## src/rtl/shifter_pkg.sv

```systemverilog
// shifter_pkg: op encoding shared by the pipelined barrel shifter
//    op_t   3-bit operation code
//    OP_*   operation constants; 110/111 are pass-through
package shifter_pkg;
   typedef logic [2:0] op_t;
   localparam op_t OP_SRL  = 3'b000;
   localparam op_t OP_SRA  = 3'b001;
   localparam op_t OP_SLL  = 3'b010;
   localparam op_t OP_SLL2 = 3'b011;
   localparam op_t OP_ROR  = 3'b100;
   localparam op_t OP_ROL  = 3'b101;
   localparam op_t OP_PASS = 3'b110;
endpackage

```

## src/rtl/shifter_stage.sv

```systemverilog
// shifter_stage: one registered conditional shift by 2^K with carry and handshake
//    in_valid/in_d/in_op/in_b/in_carry  op entering this stage
//    nxt_ld   downstream stage (or consumer) takes this stage's op
//    ld       this stage loads this cycle
//    out_*    registered op for the next stage
//    SHIFTER_ROTATE_EN  enables ROR/ROL muxing; otherwise those ops pass through
module shifter_stage
   import shifter_pkg::*;
#(
   parameter int WIDTH = 32,
   parameter int K = 0,
   localparam int SHW = $clog2(WIDTH)
) (
   input  logic             clk,
   input  logic             rst_n,
   input  logic             in_valid,
   input  logic [WIDTH-1:0] in_d,
   input  op_t              in_op,
   input  logic [SHW-1:0]   in_b,
   input  logic             in_carry,
   input  logic             nxt_ld,
   output logic             ld,
   output logic             out_valid,
   output logic [WIDTH-1:0] out_d,
   output op_t              out_op,
   output logic [SHW-1:0]   out_b,
   output logic             out_carry
);
   localparam int S = 1 << K;
   logic sh, nc;
   logic [WIDTH-1:0] nd, sra;
   assign ld  = !out_valid || nxt_ld;
   assign sra = $signed(in_d) >>> S;
   always_comb begin
`ifdef SHIFTER_ROTATE_EN
      sh = in_b[K] && !(in_op[2] && in_op[1]);
      nd = !sh ? in_d :
           in_op == OP_SRL ? in_d >> S :
           in_op == OP_SRA ? sra :
           in_op == OP_ROR ? {in_d[S-1:0], in_d[WIDTH-1:S]} :
           in_op == OP_ROL ? {in_d[WIDTH-S-1:0], in_d[WIDTH-1:WIDTH-S]} :
           in_d << S;
`else
      sh = in_b[K] && !in_op[2];
      nd = !sh ? in_d :
           in_op == OP_SRL ? in_d >> S :
           in_op == OP_SRA ? sra :
           in_d << S;
`endif
      // new MSB after ROR and new LSB after ROL are the same bits SRL/SLL shift out
      nc = !sh ? in_carry :
           (in_op == OP_SRL || in_op == OP_SRA || in_op == OP_ROR) ? in_d[S-1] : in_d[WIDTH-S];
   end
   always_ff @(posedge clk or negedge rst_n) begin
      if (!rst_n) begin
         out_valid <= 1'b0;
         out_d     <= '0;
         out_op    <= OP_SRL;
         out_b     <= '0;
         out_carry <= 1'b0;
      end else if (ld) begin
         out_valid <= in_valid;
         out_d     <= nd;
         out_op    <= in_op;
         out_b     <= in_b;
         out_carry <= nc;
      end
   end
endmodule

```

## src/rtl/shifter_pipe.sv

```systemverilog
// shifter_pipe: fully pipelined barrel shifter with rotate, carry-out and valid/ready
//    in_valid/in_ready   input handshake; in_a operand, in_b amount, in_op operation
//    out_valid/out_ready output handshake; out_c result, out_carry last bit shifted out
//    SHIFTER_ROTATE_EN   enables ROR/ROL; otherwise ops 100/101 pass through
module shifter_pipe
   import shifter_pkg::*;
#(
   parameter int WIDTH = 32
) (
   input  logic                     clk,
   input  logic                     rst_n,
   input  logic                     in_valid,
   output logic                     in_ready,
   input  logic [WIDTH-1:0]         in_a,
   input  logic [$clog2(WIDTH)-1:0] in_b,
   input  op_t                      in_op,
   output logic                     out_valid,
   input  logic                     out_ready,
   output logic [WIDTH-1:0]         out_c,
   output logic                     out_carry
);
   localparam int SHW = $clog2(WIDTH);
   logic [SHW:0] v, ld, c;
   logic [WIDTH-1:0] d [SHW+1];
   op_t op [SHW+1];
   logic [SHW-1:0] b [SHW+1];
   logic unused_tail;
   assign v[0]      = in_valid;
   assign d[0]      = in_a;
   assign op[0]     = in_op;
   assign b[0]      = in_b;
   assign c[0]      = 1'b0;
   assign ld[SHW]   = out_ready;
   assign in_ready  = ld[0];
   assign out_valid = v[SHW];
   assign out_c     = d[SHW];
   assign out_carry = c[SHW];
   assign unused_tail = ^{op[SHW], b[SHW]};
   for (genvar k = 0; k < SHW; k++) begin : g_stage
      shifter_stage #(.WIDTH(WIDTH), .K(k)) u_stage (
         .clk       (clk),
         .rst_n     (rst_n),
         .in_valid  (v[k]),
         .in_d      (d[k]),
         .in_op     (op[k]),
         .in_b      (b[k]),
         .in_carry  (c[k]),
         .nxt_ld    (ld[k+1]),
         .ld        (ld[k]),
         .out_valid (v[k+1]),
         .out_d     (d[k+1]),
         .out_op    (op[k+1]),
         .out_b     (b[k+1]),
         .out_carry (c[k+1])
      );
   end
endmodule
```

## config.mk

```make
export PLATFORM = ihp-sg13g2
export DESIGN_NAME = shifter_pipe
export DESIGN_NICKNAME = d
export VERILOG_FILES = /design/src/rtl/shifter_pkg.sv /design/src/rtl/shifter_stage.sv /design/src/rtl/shifter_pipe.sv
export SDC_FILE = /design/constraint.sdc
export NUM_CORES = 1
export LEC_CHECK = 0
export BUFFER_PORTS_ARGS = -buffer_cell sg13g2_buf_4
export CAP_MARGIN = 10
export CORE_ASPECT_RATIO = 2
export CORE_MARGIN = 20
export CORE_UTILIZATION = 60
export DETAILED_ROUTE_END_ITERATION = 10
export HOLD_SLACK_MARGIN = 0.03
export PLACE_DENSITY_LB_ADDON = 0.25
export SYNTH_ARGS = -nofsm -noshare
export SYNTH_HDL_FRONTEND = slang
export SYNTH_SLANG_ARGS = --single-unit
```

## constraint.sdc

```tcl
create_clock -name clk -period 1.35 [get_ports clk]
set_input_delay 0.135 -clock clk [delete_from_list [all_inputs] [get_ports clk]]
set_output_delay 0.135 -clock clk [all_outputs]
set_load 0.05 [all_outputs]
```

==> results of run 1 <==
## synth_stat cells
cell	count	area [sq um]
sg13g2_buf_1	66	479
sg13g2_nor2_1	36	261
sg13g2_and2_1	5	45.4
sg13g2_a221oi_1	3	43.5
sg13g2_dfrbpq_1	192	9410
sg13g2_mux2_1	118	2140
sg13g2_nor2b_1	76	689
sg13g2_nand2b_1	29	263
sg13g2_nand3b_1	1	12.7
sg13g2_inv_1	36	196
sg13g2_buf_2	40	363
sg13g2_o21ai_1	153	1390
sg13g2_buf_4	18	261
sg13g2_or2_1	1	9.07
sg13g2_nor3_1	30	272
sg13g2_nand4_1	1	10.9
sg13g2_nand2_2	1	10.9
sg13g2_nand3_1	3	27.2
sg13g2_a22oi_1	3	32.5
sg13g2_buf_16	3	136
sg13g2_nand2_1	147	1070
sg13g2_nor2b_2	2	25.4
sg13g2_buf_8	4	94.3
sg13g2_a21o_1	5	63.5
sg13g2_a21oi_1	204	1850
## cell type report
type,instances,area [sq um]
fillers,1412,8950
flip-flops and latches,192,9410
repair buffers,296,3100
inverters,36,196
clock buffers,49,1500
multi-input cells,818,8220
## how the worst max path moves through the flow
stage / startpoint / endpoint / slack [ns] / cells after the start
after CTS: g_stage[3].u_stage.out_valid / in_ready / 0.006 / 5
after detailed placement: g_stage[4].u_stage.out_valid / g_stage[0].u_stage.out_d[14] / 0.17 / 6
final: g_stage[4].u_stage.out_valid / in_ready / 0.08 / 5
after global placement: g_stage[4].u_stage.out_valid / in_ready / 0.18 / 6
after floorplan: g_stage[4].u_stage.out_valid / g_stage[0].u_stage.out_d[0] / 0.17 / 7
after global routing: g_stage[4].u_stage.out_valid / in_ready / -0.03 / 5
## through the flow
step / setup WS, ns / setup TNS (ns) / power, W / util (%) / std cells
2_1_floorplan: 0.166 / 0 / 0.0143 / - / 1177
3_3_place_gp: 0.179 / 0 / 0.0157 / 65.6 / 1324
3_5_place_dp: 0.169 / 0 / 0.0159 / 65.6 / 1324
4_1_cts: 0.00584 / 0 / 0.0211 / 71.1 / 1387
5_1_grt: -0.0290 / -0.0290 / 0.0220 / 71.5 / 1391
6_report: 0.0779 / 0 / 0.0211 / 71.5 / 1391
## logic make-up (layout without fill, tap and decap cells)
logic type             Yosys count  in the layout  share of synthesized area (%)
AOI/OAI and AO/OA              368            368                           17.6
and+or+nand+nor                332            332                           14.1
DFF                            192            192                           49.1
buffers and inverters          167            381                           7.99
muxes                          118            118                           11.2
## state kept, by name, indices dropped and copies added (netlist names)
signal,flops
g_stage.u_stage.out_b,10
g_stage.u_stage.out_carry,5
g_stage.u_stage.out_d,160
g_stage.u_stage.out_op,12
g_stage.u_stage.out_valid,5
## worst max-delay path, cell delays in order (launching register included)
cell	delay (ns)
sg13g2_dfrbpq_2	0.19
sg13g2_nor2b_2	0.14
sg13g2_nand4_1	0.17
sg13g2_buf_4	0.12
sg13g2_buf_8	0.08
sg13g2_buf_16	0.08
## where the power goes
part	total (W)	switching, W	internal, W
Combinational	0.00487	0.00272	0.00215
Clock	0.00519	0.00168	0.00351
Sequential	0.0110	0.00101	0.0100
## what timing repair did
action / in CTS / in global routing
setup buffers: 4 / 1
setup endpoints to repair: 1 / 46
gates resized for setup: 3 / 7
endpoints found under the hold margin: 11 / 4
pin swaps: 1 / 1
hold buffers: 11 / 4
## per-layer routing
layer	vias up	wire, um	global-route usage (%)
Metal2	3853	19800	28.1
Metal5	-	0	0
Metal3	445	11000	10.5
Metal4	0	4220	2.35
Metal1	4604	-	-
==> impl_metrics.py, run 1 <==
metrics = {
    "clock_tree": {
        "clkSlewWorstSetupHoldPaths_ns": 0.03,
        "clk-insertion-delay-late_ns": 0.37,
        "cts_inserted_buffers": 49,
        "h-tree-depth": 5,
        "clockRootBuffer": "sg13g2_buf_8",
        "clock_tree.buffer_depth": 3,
        "tritoncts_clock_tree": "built",
        "clock-sinks": 192,
    },
    "finish": {
        "num_antenna_cells": 0,
        "mostFrequentLayoutCells": "204 x sg13g2_a21oi_1, 191 x sg13g2_dfrbpq_1, 165 x sg13g2_buf_1",
        "design_area_sq_um": 22400,
        "final_common_cell": "sg13g2_a21oi_1",
        "layout.nets": 1437,
        "area_growth_pct": 17.1,
        "layout_cell_share_with_drive_strength_beyond_1_pct": 12.2,
    },
    "die": {
        "design.core.area_sq_um": 31400,
        "count_of_pins_on_the_block_boundary": 79,
        "num_tap_cells": 0,
        "dieWidth_um": 166,
        "core.rowCount": 66,
        "floorplan.die_area_sq_um": 48700,
        "die_y_um": 293,
        "floorplan.initialDensity_pct": 61.0,
    },
    "synthesis": {
        "number_of_distinct_library_cells_after_synthesis": 25,
        "mapped_cells": 1177,
        "sequential_area_share_after_synthesis_pct": 49.1,
        "postSynthRegisterBits": 192,
        "synthesis.yosys.warnings": 1,
        "synthesis.nets": 1221,
        "synth_area_sq_um": 19100,
        "synth_area_per_cell_sq_um": 16.3,
    },
    "drt": {
        "remaining_drc_errors": 0,
        "ant_nets": 0,
        "drt_wl_total_um": 35000,
        "wire_per_inst_um": 25.1,
        "via_per_inst": 6.40,
        "num_vias": 8902,
        "drtIter0Drc": 609,
        "drt_pass1_iterations": 5,
    },
    "sta": {
        "grt_setup_unrepaired": "true",
        "maximum_clock_rate_mhz": 786,
        "timing_hold_violations_final": 0,
        "timing.max_slew.rel_slack_pct": 88.3,
        "timing.clock.skew_ns": 0.00920,
        "setup_viol_count_final": 0,
        "fanout_violations": 1,
        "timing.final.max_slew_violations": 0,
        "fin_hold_ws_ns": 0.0519,
        "finalCritPeriodShare_pct": 94.2,
        "post_route_minimum_period_ns": 1.27,
        "timing_worst_slew_pin_value_ns": 0.292,
    },
    "place": {
        "routabilityCongestion": 0.511,
        "buffer_ports.inserted": 78,
        "dp.final_hpwl_um": 27800,
        "dpl_cell_area_sq_um": 20600,
    },
    "job": {
        "max_cap_viol_count": 0,
    },
    "outcome": {
        "violations": "fanout limit",
        "run_status": "complete, but fails checks",
    },
    "critical_path": {
        "r2r_setup_slack_ns": 0.09,
        "timing.rr.end": "g_stage[4].u_stage.out_d[18]",
        "critPathCaptureType": "primary output",
        "timing.rr.start": "g_stage[4].u_stage.out_valid",
        "rr_worst_depth": 7,
        "timing.critical_path.from_type": "register",
        "critPathArrivalTime_ns": 1.14,
        "critical_path_peak_fanout": 4,
        "worst-setup-path-type": "register to primary output",
        "cp.required_ns": 1.22,
    },
    "hold_path": {
        "min-delay-path-class": "primary input to register",
        "hold_path_startpoint": "in_a[10]",
        "min_delay_worst_endpoint": "g_stage[0].u_stage.out_d[10]",
        "hold-path-cell-count": 4,
    },
    "power_and_ir_drop": {
        "worst_case_vdd_ir_drop_mv": 29.3,
        "power_density_nw_per_um2": 940,
        "power_leakage_nw": 736,
    },
    "global_route": {
        "grt_pass1_vias": 7895,
        "pin_count_of_the_biggest_net_entering_global_routing": 17,
        "overflow": 0,
        "grt_util_all_layers_pct": 9.60,
        "first_pass_grt_wire_length_um": 53500,
        "grt_antenna_before_repair": 0,
    },
}
No activity file was read; power rests on OpenSTA's default activity.
==> inputs of run 2 (changes only) <==
ABC_AREA = 1   (was default)
CORE_UTILIZATION = 61   (was 60)
==> run 2 against run 1 <==
Compared with the run above:
- the run still ends with fanout limit unresolved
- final cell count up 30%
- routed wire length up 17%
- first-iteration DRC count up 52%
- cell area up 7.3%
- fmax up 1.9%
- setup slack better by 0.024 ns
- register-to-register slack better by 0.02 ns
- clock-buffer cell count unchanged
- via count up 23%
- total power up 4.0%
- non-clock buffer count up 27
==> impl_metrics.py, run 2 <==
metrics = {
    "sta": {
        "maximum_clock_rate_mhz": 801,
        "finalCritPeriodShare_pct": 92.5,
        "timing_worst_slew_pin_value_ns": 0.252,
        "post_route_minimum_period_ns": 1.25,
        "fanout_violations": 1,
        "timing.clock.skew_ns": 0.00753,
        "timing.max_slew.rel_slack_pct": 89.9,
        "timing_hold_violations_final": 0,
        "timing.final.max_slew_violations": 0,
        "fin_hold_ws_ns": 0.0433,
        "setup_viol_count_final": 0,
        "fin_setup_tns_ns": 0,
    },
    "place": {
        "post-place-cells": 1712,
        "dp.final_hpwl_um": 32200,
        "buffer_ports.inserted": 78,
        "routabilityCongestion": 0.532,
    },
    "clock_tree": {
        "clk-insertion-delay-late_ns": 0.37,
        "clkSlewWorstSetupHoldPaths_ns": 0.03,
        "h-tree-depth": 5,
        "clock-sinks": 192,
        "clock_tree.buffer_depth": 3,
        "clockRootBuffer": "sg13g2_buf_8",
        "tritoncts_clock_tree": "built",
        "cts_inserted_buffers": 49,
    },
    "power_and_ir_drop": {
        "worst_case_vdd_ir_drop_mv": 17.9,
        "power.share.sequential_pct": 51.0,
        "total_power_w": 0.0219,
        "p_int_w": 0.0157,
        "clkPwrFrac_pct": 23.9,
        "power.combinational.fraction_pct": 25.1,
        "power_leakage_nw": 702,
        "power.net_switching_w": 0.00625,
        "power_density_nw_per_um2": 912,
        "power.share.switching_pct": 28.5,
    },
    "synthesis": {
        "yosysMostFrequentCell": "sg13g2_nand2_1",
        "synth.mux.area_fraction_pct": 0.0897,
        "number_of_distinct_library_cells_after_synthesis": 22,
        "synthesis.yosys.warnings": 1,
        "synth.top_cells.by_area": "sg13g2_dfrbpq_1 46%, sg13g2_nand2_1 15%, sg13g2_a21oi_1 7.5%",
        "postSynth.topFlopCell": "sg13g2_dfrbpq_1",
        "sequential_area_share_after_synthesis_pct": 46.5,
        "yosysTopAreaCell": "sg13g2_dfrbpq_1",
        "synth_comb_area_leader": "simple AND/OR/NAND/NOR gates",
        "synthXorXnorAreaFrac_pct": 0,
        "synth_area_per_cell_sq_um": 12.9,
        "synth-simple-area-share_pct": 26.8,
        "synth_area_sq_um": 20200,
        "synthesis.nets": 1616,
        "mapped_cells": 1572,
        "synthTopCellsByCount": "431 x sg13g2_nand2_1, 192 x sg13g2_dfrbpq_1, 179 x sg13g2_nor2_1, 173 x sg13g2_inv_1, 167 x sg13g2_a21oi_1",
        "postSynthRegisterBits": 192,
        "netlist.area_leader.share_pct": 46.5,
        "synth-compound-area-share_pct": 15.8,
    },
    "global_route": {
        "pin_count_of_the_biggest_net_entering_global_routing": 17,
        "overflow": 0,
        "grt_util_all_layers_pct": 10.9,
        "grt_antenna_before_repair": 0,
        "first_pass_grt_wire_length_um": 63500,
        "grt_pass1_vias": 9908,
    },
    "drt": {
        "via_per_inst": 6.05,
        "drt_wl_total_um": 40900,
        "drtIter0Drc": 923,
        "ant_nets": 0,
        "wire_per_inst_um": 22.6,
        "num_vias": 10900,
        "drt_pass1_iterations": 5,
        "remaining_drc_errors": 0,
    },
    "die": {
        "dieWidth_um": 169,
        "num_tap_cells": 0,
        "floorplan.initialDensity_pct": 62.4,
        "design.core.area_sq_um": 32500,
        "count_of_pins_on_the_block_boundary": 79,
        "die_y_um": 298,
        "core.rowCount": 67,
        "floorplan.die_area_sq_um": 50200,
    },
    "critical_path": {
        "timing.rr.start": "g_stage[4].u_stage.out_valid",
        "worst-setup-path-type": "register to primary output",
        "timing.critical_path.from_type": "register",
        "cp.required_ns": 1.22,
        "critPathCaptureType": "primary output",
        "critPathArrivalTime_ns": 1.11,
        "critical_path_peak_fanout": 4,
        "launch_point_of_the_critical_path": "g_stage[4].u_stage.out_valid",
    },
    "finish": {
        "num_antenna_cells": 0,
        "area_growth_pct": 18.9,
        "layout_top_registers": "g_stage.u_stage.out_d: 160 flops, g_stage.u_stage.out_op: 12 flops, g_stage.u_stage.out_b: 10 flops",
        "regMostFlops": "g_stage.u_stage.out_d",
        "multi_input_area_sq_um": 8640,
        "mostFrequentLayoutCells": "431 x sg13g2_nand2_1, 191 x sg13g2_dfrbpq_1, 178 x sg13g2_nor2_1",
        "nFillCells": 1469,
        "ff_latch_area_sq_um": 9410,
        "layout.cells.non_filler": 1807,
        "final_common_cell": "sg13g2_nand2_1",
        "layout_cell_share_with_drive_strength_beyond_1_pct": 10.1,
        "layout.nets": 1853,
        "largest_register_ffs": 160,
    },
    "outcome": {
        "violations": "fanout limit",
        "run_status": "complete, but fails checks",
    },
    "hold_path": {
        "hold_path_startpoint": "in_a[14]",
        "min-delay-path-class": "primary input to register",
    },
    "job": {
        "max_cap_viol_count": 0,
    },
}
-- run 2: cell types whose count changed after synthesis, moves of 7 or more --
cell / previous run / this run
sg13g2_buf_2: 40 / 33
sg13g2_mux2_1: 118 / 1
sg13g2_nand2b_1: 29 / 15
sg13g2_a22oi_1: 3 / 22
sg13g2_a21oi_1: 204 / 167
sg13g2_inv_1: 36 / 173
sg13g2_nor3_1: 30 / 2
sg13g2_buf_1: 66 / 87
sg13g2_nor2_1: 36 / 179
sg13g2_nor2b_1: 76 / 3
sg13g2_nand3_1: 3 / 78
sg13g2_nand2_1: 147 / 431
-- run 2: per-stage QoR --
step | util (%) | instance area, sq um | setup WS (ns)
6_report | 74.1 | 24100 | 0.102
5_1_grt | 74.1 | 24100 | -0.00301
4_1_cts | 74.0 | 24000 | 0.0162
3_5_place_dp | 67.3 | 21800 | 0.149
3_3_place_gp | 67.3 | 21800 | 0.188
2_1_floorplan | - | 20200 | 0.134
-- run 2: final cells by class --
| cell class | count | share of cell area (%) |
|---|---|---|
| inverter | 177 | 4.05 |
| sequential | 192 | 39.1 |
| multi-input combinational | 1066 | 35.9 |
| timing repair buffer | 323 | 14.7 |
| clock buffer | 49 | 6.25 |
-- run 2: power by group through the flow --
| stage | combinational [W] | clock, W | sequential (W) |
|---|---|---|---|
| floorplan | 0.00384 | 0 | 0.0108 |
| global route | 0.00604 | 0.00547 | 0.0113 |
| global placement | 0.00523 | 0 | 0.0112 |
| detailed placement | 0.00532 | 0 | 0.0112 |
| CTS | 0.00547 | 0.00525 | 0.0112 |
| finish | 0.00551 | 0.00523 | 0.0112 |
-- run 2: worst max-delay path, cell delays in order, from the launching register on --
cell and delay [ns]:
sg13g2_dfrbpq_2 0.19, sg13g2_inv_1 0.04, sg13g2_nor2_2 0.07, sg13g2_nand2_2 0.06, sg13g2_nor2_2 0.07, sg13g2_nand3_1 0.12
sg13g2_buf_8 0.11, sg13g2_buf_8 0.09
-- run 2: worst paths after layout --
kind                                           endpoint  slack, ns  cells past startpoint
hold reg to reg             g_stage[1].u_stage.out_b[3]       0.29                      2
setup reg to reg            g_stage[3].u_stage.out_d[9]       0.11                      9
min in group asynchronous  g_stage[3].u_stage.out_d[18]       0.10                      2
setup / recovery                               in_ready       0.10                      7
max in group asynchronous   g_stage[1].u_stage.out_b[2]       0.82                      3
hold / removal             g_stage[0].u_stage.out_d[14]       0.04                      5
-- run 2: per-layer routing --
metal	GRT usage (%)	wire length, um	up-vias
Metal1	-	-	5607
Metal4	3.50	6130	8
Metal3	11.0	12400	595
Metal2	32.1	22300	4723
Metal5	0	9	-
-- run 2: kinds of logic after synthesis --
logic type      count (synthesis)
flops                         192
buf+inv                       314
compound gates                348
mux                             1
simple gates                  717
-- run 2: repair_timing --
item / CTS / global route
pin swaps: 3 / 3
setup buffers: 4 / 3
hold buffers: 39 / 0
endpoints found under the hold margin: 38 / 0
cloned: 0 / 0
endpoints found under the setup margin: 1 / 34
resized for setup: 2 / 5
